### src/rtl/mutative_predictor_pkg.sv
// Shared types for the mutative predictor: FSM states, vote encoding and setup bounds.
package mutative_types;

  typedef enum logic [1:0] {
    P_COUNT,
    P_REQ,
    P_SETTLE,
    P_DRAIN
  } mutative_pred_state_t;

  typedef enum logic [1:0] {
    NONE,
    UP,
    DOWN
  } mutative_vote_t;

  localparam logic [1:0]  SETUP_MAX = 2'd3;
  localparam int unsigned STREAK_W  = 4;

endpackage

### src/rtl/mutative_predictor_sat_counter.sv
// Saturating incrementer with synchronous clear and load; clear has priority over load over increment.
module mutative_sat_counter #(
  parameter int unsigned WIDTH = 4
) (
  input  logic             clk,
  input  logic             rst,
  input  logic             clr,
  input  logic             ld,
  input  logic [WIDTH-1:0] d,
  input  logic             en,
  output logic [WIDTH-1:0] q
);

  always_ff @(posedge clk or negedge rst) begin
    if (!rst) begin
      q <= '0;
    end else if (clr) begin
      q <= '0;
    end else if (ld) begin
      q <= d;
    end else if (en && (q != '1)) begin
      q <= q + 1'b1;
    end
  end

endmodule

### src/rtl/mutative_predictor.sv
// Miss-rate policy stage: counts misses per epoch, votes, and requests setup steps after HYST agreeing epochs.
module mutative_predictor
  import mutative_types::*;
#(
  parameter int unsigned EPOCH_LEN = 1024,
  parameter int unsigned CNT_WIDTH = 16,
  parameter int unsigned HI_THRESH = 256,
  parameter int unsigned LO_THRESH = 32,
  parameter int unsigned HYST      = 2
) (
  input  logic                 clk,
  input  logic                 rst,
  input  logic                 access_valid,
  input  logic                 access_hit,
  input  logic [1:0]           setup,
  input  logic                 flush_stall,
  input  logic                 setup_ready,
  output logic                 setup_valid,
  output logic                 setup_update,
  output logic [CNT_WIDTH-1:0] epoch_misses,
  output logic                 busy
);

  localparam int unsigned AW = $clog2(EPOCH_LEN);

  mutative_pred_state_t state, state_nxt;
  mutative_vote_t       vote, last_vote;

  logic [AW-1:0]        acc_cnt;
  logic [CNT_WIDTH-1:0] miss_cnt, total;
  logic [STREAK_W-1:0]  streak, streak_inc, streak_new;
  logic                 count, miss, epoch_end, trigger, drain_exit;

  assign count      = (state == P_COUNT) && access_valid && !flush_stall;
  assign miss       = count && !access_hit;
  assign epoch_end  = count && (acc_cnt == '1);
  assign drain_exit = (state == P_DRAIN) && !flush_stall;

  // miss_cnt never exceeds EPOCH_LEN-1, so adding the current miss cannot overflow
  assign total = miss_cnt + {{(CNT_WIDTH-1){1'b0}}, miss};

  always_comb begin
    vote = NONE;
    if ((total > CNT_WIDTH'(HI_THRESH)) && (setup < SETUP_MAX)) begin
      vote = UP;
    end else if ((total < CNT_WIDTH'(LO_THRESH)) && (setup > 2'd0)) begin
      vote = DOWN;
    end
  end

  assign streak_inc = (streak == '1) ? streak : streak + 1'b1;

  always_comb begin
    streak_new = '0;
    if (vote != NONE) begin
      streak_new = (vote != last_vote) ? STREAK_W'(1) : streak_inc;
    end
  end

  assign trigger = epoch_end && (vote != NONE) && (streak_new >= STREAK_W'(HYST));

  mutative_sat_counter #(.WIDTH(CNT_WIDTH)) u_miss_cnt (
    .clk (clk),
    .rst (rst),
    .clr (epoch_end || drain_exit),
    .ld  (1'b0),
    .d   ('0),
    .en  (miss),
    .q   (miss_cnt)
  );

  // same streak_new result, expressed as clear / load-1 / saturating increment
  mutative_sat_counter #(.WIDTH(STREAK_W)) u_streak (
    .clk (clk),
    .rst (rst),
    .clr (trigger || (epoch_end && (vote == NONE))),
    .ld  (epoch_end && (vote != last_vote)),
    .d   (STREAK_W'(1)),
    .en  (epoch_end),
    .q   (streak)
  );

  always_ff @(posedge clk or negedge rst) begin
    if (!rst) begin
      state        <= P_COUNT;
      acc_cnt      <= '0;
      last_vote    <= NONE;
      epoch_misses <= '0;
      setup_update <= 1'b0;
    end else begin
      state <= state_nxt;
      if (drain_exit) begin
        acc_cnt <= '0;
      end else if (count) begin
        acc_cnt <= acc_cnt + 1'b1;
      end
      if (epoch_end) begin
        epoch_misses <= total;
        last_vote    <= trigger ? NONE : vote;
      end
      if (trigger) begin
        setup_update <= (vote == UP);
      end
    end
  end

  always_comb begin
    state_nxt = state;
    case (state)
      P_COUNT:  if (trigger)      state_nxt = P_REQ;
      P_REQ:    if (setup_ready)  state_nxt = P_SETTLE;
      P_SETTLE:                   state_nxt = P_DRAIN;
      P_DRAIN:  if (!flush_stall) state_nxt = P_COUNT;
      default:                    state_nxt = P_COUNT;
    endcase
  end

  assign setup_valid = (state == P_REQ);
  assign busy        = (state != P_COUNT);

endmodule

### config.mk
export PLATFORM = asap7
export DESIGN_NAME = mutative_predictor
export DESIGN_NICKNAME = d
export VERILOG_FILES = /design/src/rtl/mutative_predictor_pkg.sv /design/src/rtl/mutative_predictor_sat_counter.sv /design/src/rtl/mutative_predictor.sv
export SDC_FILE = /design/constraint.sdc
export NUM_CORES = 1
export LEC_CHECK = 0
export BUFFER_PORTS_ARGS = -buffer_cell BUFx4_ASAP7_75t_R
export CAP_MARGIN = 40
export CORE_MARGIN = 0.75
export CORE_UTILIZATION = 54
export CORNER = TC
export CTS_CLUSTER_SIZE = 12
export DETAILED_ROUTE_END_ITERATION = 12
export PLACE_DENSITY = 0.78
export SLEW_MARGIN = 20
export SYNTH_ARGS = -nofsm -noshare
export SYNTH_HDL_FRONTEND = slang
export SYNTH_SLANG_ARGS = --single-unit
### constraint.sdc
# times in ps, capacitances in fF
create_clock -name clk -period 370 [get_ports clk]
set_input_delay 74 -clock clk [delete_from_list [all_inputs] [get_ports clk]]
set_output_delay 74 -clock clk [all_outputs]
set_load 1 [all_outputs]
# Word-level counts from Yosys, hierarchy flattened

Cells that the tools add are included.

Bits in registers: 51
Bits of input ports: 8
Logic and storage cells: 70

$add $sub $neg: 4
$lt $le $gt $ge: 5
Equality and inequality tests: 12
Muxes and demuxes: 17
Reductions and logical operators: 25

Operators by type and width:

| kind                                                                                 | number |
|---|---|
| 16-bit 2-to-1 mux                                                                    | 2 |
| 4-bit 2-to-1 mux                                                                     | 6 |
| 10-bit 2-to-1 mux                                                                    | 2 |
| 16-bit by 1-bit adder with 16-bit output                                             | 1 |
| 16-bit by 1-bit adder with 16-bit output (second input constant)                     | 1 |
| 16-bit by 9-bit > comparator with 1-bit output (second input constant)               | 1 |
| 16-bit by 6-bit < comparator with 1-bit output (second input constant)               | 1 |
| 16-bit inequality test (second input constant)                                       | 1 |
| 1-bit logical AND                                                                    | 13 |
| 2-bit 2-to-1 mux                                                                     | 6 |
| 10-bit by 1-bit adder with 10-bit output (second input constant)                     | 1 |
| 10-bit == test (second input constant)                                               | 1 |
| 2-bit one-hot mux with 4 select lines                                                | 1 |
| 2-bit nonzero test                                                                   | 4 |
| 2-bit inequality test (second input constant)                                        | 3 |
| 4-bit by 1-bit adder with 4-bit output (second input constant)                       | 1 |
| 2-bit by 1-bit == test with 1-bit output (second input constant)                     | 2 |
| 2-bit == test (second input constant)                                                | 2 |
| 4-bit == test (second input constant)                                                | 1 |
| 4-bit by 2-bit greater-or-equal comparator with 1-bit output (second input constant) | 1 |
| 2-bit logical NOT                                                                    | 2 |
| 4-bit inequality test (second input constant)                                        | 1 |
| 3-bit AND reduction                                                                  | 1 |
| 3-bit nonzero test                                                                   | 1 |
| other kinds (5)                                                                      | 7 |

# Depth between registers and ports, before layout

Depth in word-level cells: 16
Depth in mapped cells: 10
Depth with buffers taken out: 8

# By module

From an unflattened synthesis, not the netlist that was laid out.

Cell total of the unflattened synthesis: 418
Area, all modules: 53.713 um^2

By module, submodules not included:

| module                             | times used | cells each | area an instance (um^2) |
|---|---|---|---|
| mutative_predictor                 | 1          | 251        | 32.718 |
| mutative_sat_counter at u_miss_cnt | 1          | 135        | 17.102 |
| mutative_sat_counter at u_streak   | 1          | 32         | 3.893 |

# Least setup slack after synthesis

OpenSTA, ideal clock, no wires.

Kind: reg-to-reg
From: register state[0]
To: register epoch_misses[11]
Arrival: 393.9 ps
Setup slack: -43.1 ps
Cell stages (with the launch flop): 10
Path buffers: 1
Clock period less this slack: 413.1 ps
Cells stage by stage: DFFASRHQNx1 > INVx1 > OR5x1 > OR2x2 > OR3x1 > OR5x1 > NOR2x2 > BUFx3 > AND3x1 > AO21x1

Longest elaborated chain between the ends: 5
Elaborated cells on any way between the ends: 6

RTL lines:

| element                                  | RTL line                 | source |
|---|---|---|
| from (decl)                              | mutative_predictor.sv:26 | `mutative_pred_state_t state, state_nxt;` |
| from (signal assigned)                   | mutative_predictor.sv:91 | `state <= state_nxt;` |
| 2-bit logical NOT (*)                    | mutative_predictor.sv:34 | `assign count = (state == P_COUNT) && access_valid && !flush_stall;` |
| 1-bit logical AND (*) (2 in a row)       | mutative_predictor.sv:34 |  |
| 1-bit logical AND                        | mutative_predictor.sv:35 | `assign miss = count && !access_hit;` |
| 16-bit by 1-bit adder with 16-bit output | mutative_predictor.sv:40 | `assign total = miss_cnt + {{(CNT_WIDTH-1){1'b0}}, miss};` |
| to (signal assigned)                     | mutative_predictor.sv:98 | `epoch_misses <= total;` |
| to (decl)                                | mutative_predictor.sv:20 | `output logic [CNT_WIDTH-1:0] epoch_misses,` |

Every way passes the cells marked *; elsewhere a longest branch is shown, timed or not.
A chain may end at the register's enable or synchronous reset.

# Final worst setup path

From: register u_miss_cnt.q[1]
To: register u_streak.q[0]

Longest elaborated chain between the ends: 12
Elaborated cells on any way between the ends: 21

RTL lines:

| element                                                          | RTL line                                           | source |
|---|---|---|
| from (decl)                                                      | mutative_predictor_sat_counter.sv:11               | `output logic [WIDTH-1:0] q` |
| from (signal assigned)                                           | mutative_predictor_sat_counter.sv:22               | `q <= q + 1'b1;` |
| 16-bit by 1-bit adder with 16-bit output (*)                     | mutative_predictor.sv:40                           |  |
| 16-bit by 6-bit < comparator with 1-bit output                   | mutative_predictor.sv:46                           | `end else if ((total < CNT_WIDTH'(LO_THRESH)) && (setup > 2'd0)) begin` |
| 1-bit logical AND                                                | mutative_predictor.sv:46                           |  |
| 2-bit 2-to-1 mux                                                 | mutative_predictor.sv:46                           |  |
| 2-bit 2-to-1 mux (*)                                             | mutative_predictor.sv:44                           | `if ((total > CNT_WIDTH'(HI_THRESH)) && (setup < SETUP_MAX)) begin` |
| 2-bit inequality test                                            | mutative_predictor.sv:56, mutative_predictor.sv:77 |  |
| 4-bit 2-to-1 mux                                                 | mutative_predictor.sv:56                           | `streak_new = (vote != last_vote) ? STREAK_W'(1) : streak_inc;` |
| 4-bit 2-to-1 mux                                                 | mutative_predictor.sv:55                           | `if (vote != NONE) begin` |
| 4-bit by 2-bit greater-or-equal comparator with 1-bit output     | mutative_predictor.sv:60                           | `assign trigger = epoch_end && (vote != NONE) && (streak_new >= STREAK_W'(HYST));` |
| 1-bit logical AND                                                | mutative_predictor.sv:60                           |  |
| 1-bit logical OR                                                 | mutative_predictor.sv:76                           | `.clr (trigger \|\| (epoch_end && (vote == NONE))),` |
| 3-bit nonzero test (no line) or 4-bit 2-to-1 mux (tied branches) | --                                                 |  |
| to (signal assigned)                                             | mutative_predictor_sat_counter.sv:22               |  |
| to (decl)                                                        | mutative_predictor_sat_counter.sv:11               |  |

Marks and branches as above.

==> metrics.md <==
| Metric | Value |
|---|---|
| CTS Sinks | `51` |
| Min cycle time layout | `387 ps` |
| F_max | `approximately 2600 MHz` |
| Yosys Warn Count | `1` |
| Slowest library cell on the worst path | `DFFASRHQNx1` |
| Register bit total from synthesis | `around 50` |
| Pre-antenna DRT Iters | `4` |
| Drt drc | `0` |
| Via count | `3095` |
| Post-Layout Inst Area | `52.3 um^2` |
| Distinct cells, synth | `36` |
| RSZ-0062 raised after global routing | `true` |
| Iteration-0 DRC count of the detailed router | `64` |
| Gr ovfl total | `0` |
| Final Hold Fails | `0` |
| Number of buffers added on ports | `26` |
| Final std cells w/o fill | `470` |
| Routed WL | `751 um` |
| Wirelength per Cell | `between 1.5 and 2 um` |
| Vias in the first global route | `approximately 2800` |
| Slew @ Worst Pin | `130 ps` |
| Slew headroom | `about three fifths` |
| Die area | `around 100 um^2` |
| Vias per cell | `~6.6` |
| Worst-Skew Late Latency | `between 50 and 60 ps` |
| Row cnt | `32` |
| Compound-Gate Fraction of Synth Area | `between 10% and 20%` |
| PnR worst setup slack | `-17.4 ps` |
| CP startpoint kind | `flip-flop` |
| Worst r2r src | `u_miss_cnt.q[1]` |
| DPL Wire Length | `about 570 um` |
| FFs w/ async S/R, synth | `between 90% and 100%` |
| Synth Instances | `roughly 280` |
| Max_cap viols | `0` |
| GR Util All Layers | `9.29%` |
| Worst Path Required | `roughly 430 ps` |
| Boundary Pins | `27` |
| H-tree Lvls | `2` |
| Slew Limit Fails | `0` |
| Maximum buffer depth of the clock tree | `2` |
| Maximum vdd drop | `~2800 uV` |
| Hold crit path type | `primary input to asynchronous set/reset pin` |
| Share of cells above drive strength 1 | `around 36%` |
| Worst Setup SP | `u_miss_cnt.q[1]` |
| Simple-gate share of the synthesized area | `27.9%` |
| Synthesized area per cell | `roughly 0.15 um^2` |
| CP cell instances | `OR5x1, OR4x1, OR4x1, AOI22x1, AND4x2, AND4x2, AOI21x1, OA211x2` |
| Critical path type | `flip-flop to flip-flop` |
| Initial Util | `54.6%` |
| Core ar. | `~75 um^2` |
| Final Wtd Congestion | `approximately 0.56` |
| Wire length of the first global-routing pass | `approximately 1200 um` |
| Placed insts | `around 460` |
| CP endpoint kind | `flip-flop` |
| Outcome | `complete, but fails checks` |
| Period utilisation layout | `105%` |
| # nets final | `414` |
| N_diodes | `0` |
| Final antenna-violating net count | `0` |
| CTS tree | `built` |
| Sequential fraction of the synthesis area | `a little under half` |
| P per Cell Area | `between 8000 and 9000 nW/um^2` |
| Hold buffer count at CTS | `0` |
| Die Wd | `about 10 um` |
| Final TNS setup | `-57.2 ps` |
| Lkg Pwr | `~47 nW` |
| Largest net degree at the start of global routing | `52` |
| Area delta synth->final | `27.6%` |
| Largest family of logic cells by synthesized area | `simple AND/OR/NAND/NOR gates` |
| Post-Syn Area | `between 40 and 50 um^2` |
| WP data arrival | `~440 ps` |
| Die Ht | `10.2 um` |
| Crit-path max FO | `5` |
| Clock root cell | `BUFx2` |
| Post-synthesis adder-cell area fraction | `0%` |
| Top FF cell, synth | `DFFASRHQNx1` |
| Clock Skew | `between 8 and 9 ps` |
| Worst-path clk slew | `about 47 ps` |
| Total clock buffers created by CTS | `5` |
| Setup violations, final | `4` |
| Post-synthesis xor/xnor area fraction | `2.74%` |
| Worst path max stage delay | `70 ps` |
| Placed Area | `around 50 um^2` |
| Finished Core Util | `between 60% and 70%` |
| Failing checks | `setup timing` |
-- state kept, by name, indices dropped and copies added, names as in the netlist --
signal,count
acc_cnt,10
epoch_misses,16
last_vote,2
setup_update,1
state,2
u_miss_cnt.q,16
u_streak.q,4
-- path summary, 6_finish.rpt --
| check | endpoint | slack (ps) | cells past startpoint |
|---|---|---|---|
| hold / removal | acc_cnt[3] | 26 | 1 |
| max in group asynchronous | epoch_misses[11] | 302 | 1 |
| setup / recovery | u_streak.q[0] | -17 | 8 |
| min in group clk | setup_update | 56 | 1 |
| hold reg to reg | setup_update | 56 | 1 |
| setup reg to reg | u_streak.q[0] | -17 | 8 |
-- cell type report --
cell class	instances	area [um^2]
sequential	51	19.3
inverter	29	1.28
fill	385	22.8
timing repair buffer	78	7.55
tap	64	1.87
multi-input combinational	190	19.6
tie	51	2.23
clock inverter	2	0.160
clock buffer	5	0.365
-- synth_stat cells, types with 2 or more instances --
library cell | n | share of area, %
NOR2x1 | 8 | 1.7
AOI21x1 | 5 | 1.4
OA21x2 | 5 | 1.2
DFFASRHQNx1 | 51 | 47
AO31x2 | 2 | 1.1
NAND2x1 | 24 | 5.1
AND4x2 | 2 | 0.57
OR4x1 | 6 | 1.5
AND2x2 | 14 | 3.0
AO21x1 | 17 | 3.6
INVx1 | 29 | 3.1
BUFx6f | 2 | 0.71
AOI22x1 | 2 | 0.71
OR2x2 | 13 | 2.8
AND5x1 | 2 | 0.57
AO32x1 | 2 | 0.57
BUFx2 | 7 | 1.2
OR3x1 | 19 | 4.1
AND3x1 | 20 | 4.3
AO22x1 | 2 | 0.64
XOR2x2 | 3 | 1.2
OAI21x1 | 10 | 2.8
AND4x1 | 4 | 1.0
OA211x2 | 12 | 3.4
XNOR2x2 | 4 | 1.6
OR5x1 | 6 | 1.7
-- logic make-up (layout without fill, tap and decap cells) --
group,after synthesis,after routing
XOR/XNOR,7,7
AND/OR/NAND/NOR,123,123
other,1,51
AO/OA/AOI/OAI,60,60
flip-flops,51,51
buffers and inverters,39,114
-- what timing repair did --
item / in CTS / in global routing
gates resized for setup: 1 / 2
setup buffers: 3 / 4
pin swaps: 8 / 8
endpoints found under the setup margin: 31 / 23
cloned: 0 / 0
-- through the flow --
stage	worst slack [ps]	total power [mW]	hold WS (ps)
detailed placement	-32.3	0.355	59.7
CTS	-15.4	0.425	31.5
finish	-17.4	0.428	25.7
floorplan	-31.4	0.313	52.8
global route	-26.7	0.443	28.6
global placement	-28.0	0.352	58.8
-- layer usage --
metal | wire, um | share of wire [%] | global-route usage, % | vias to the layer above
M1 | - | - | - | 1178
M2 | 287 | 38 | 22.2 | 1729
M3 | 381 | 51 | 19.0 | 160
M4 | 62 | 8.3 | 2.41 | 28
M5 | 19 | 2.5 | 1.75 | 0
M6 | 0 | 0 | 0 | 0
M7 | 0 | 0 | 0 | -
-- worst max-delay path, delay by kind of cell (launching register included) --
family	cells	cell delay, ps
flops	1	70
compound gates	3	78
simple gates	5	237
-- layout by cell type (no fill, tap or decap), types with 6 or more instances in the layout --
cell type    instances
AND2x2              13
AND3x1              20
AO21x1              17
BUFx3               46
BUFx4               26
BUFx6f               6
DFFASRHQNx1         51
INVx1               28
NAND2x1             24
NOR2x1               8
OA211x2             12
OAI21x1             10
OR2x2               13
OR3x1               19
OR4x1                6
OR5x1                6
TIEHIx1             51
-- report_power, final --
group / internal (mW) / switching [mW] / leakage (nW)
logic: 0.101 / 0.0923 / 38.9
clock network: 0.0165 / 0.0520 / 0.520
registers: 0.144 / 0.0216 / 7.94
Note: power is estimated with default switching activity, not from simulation.
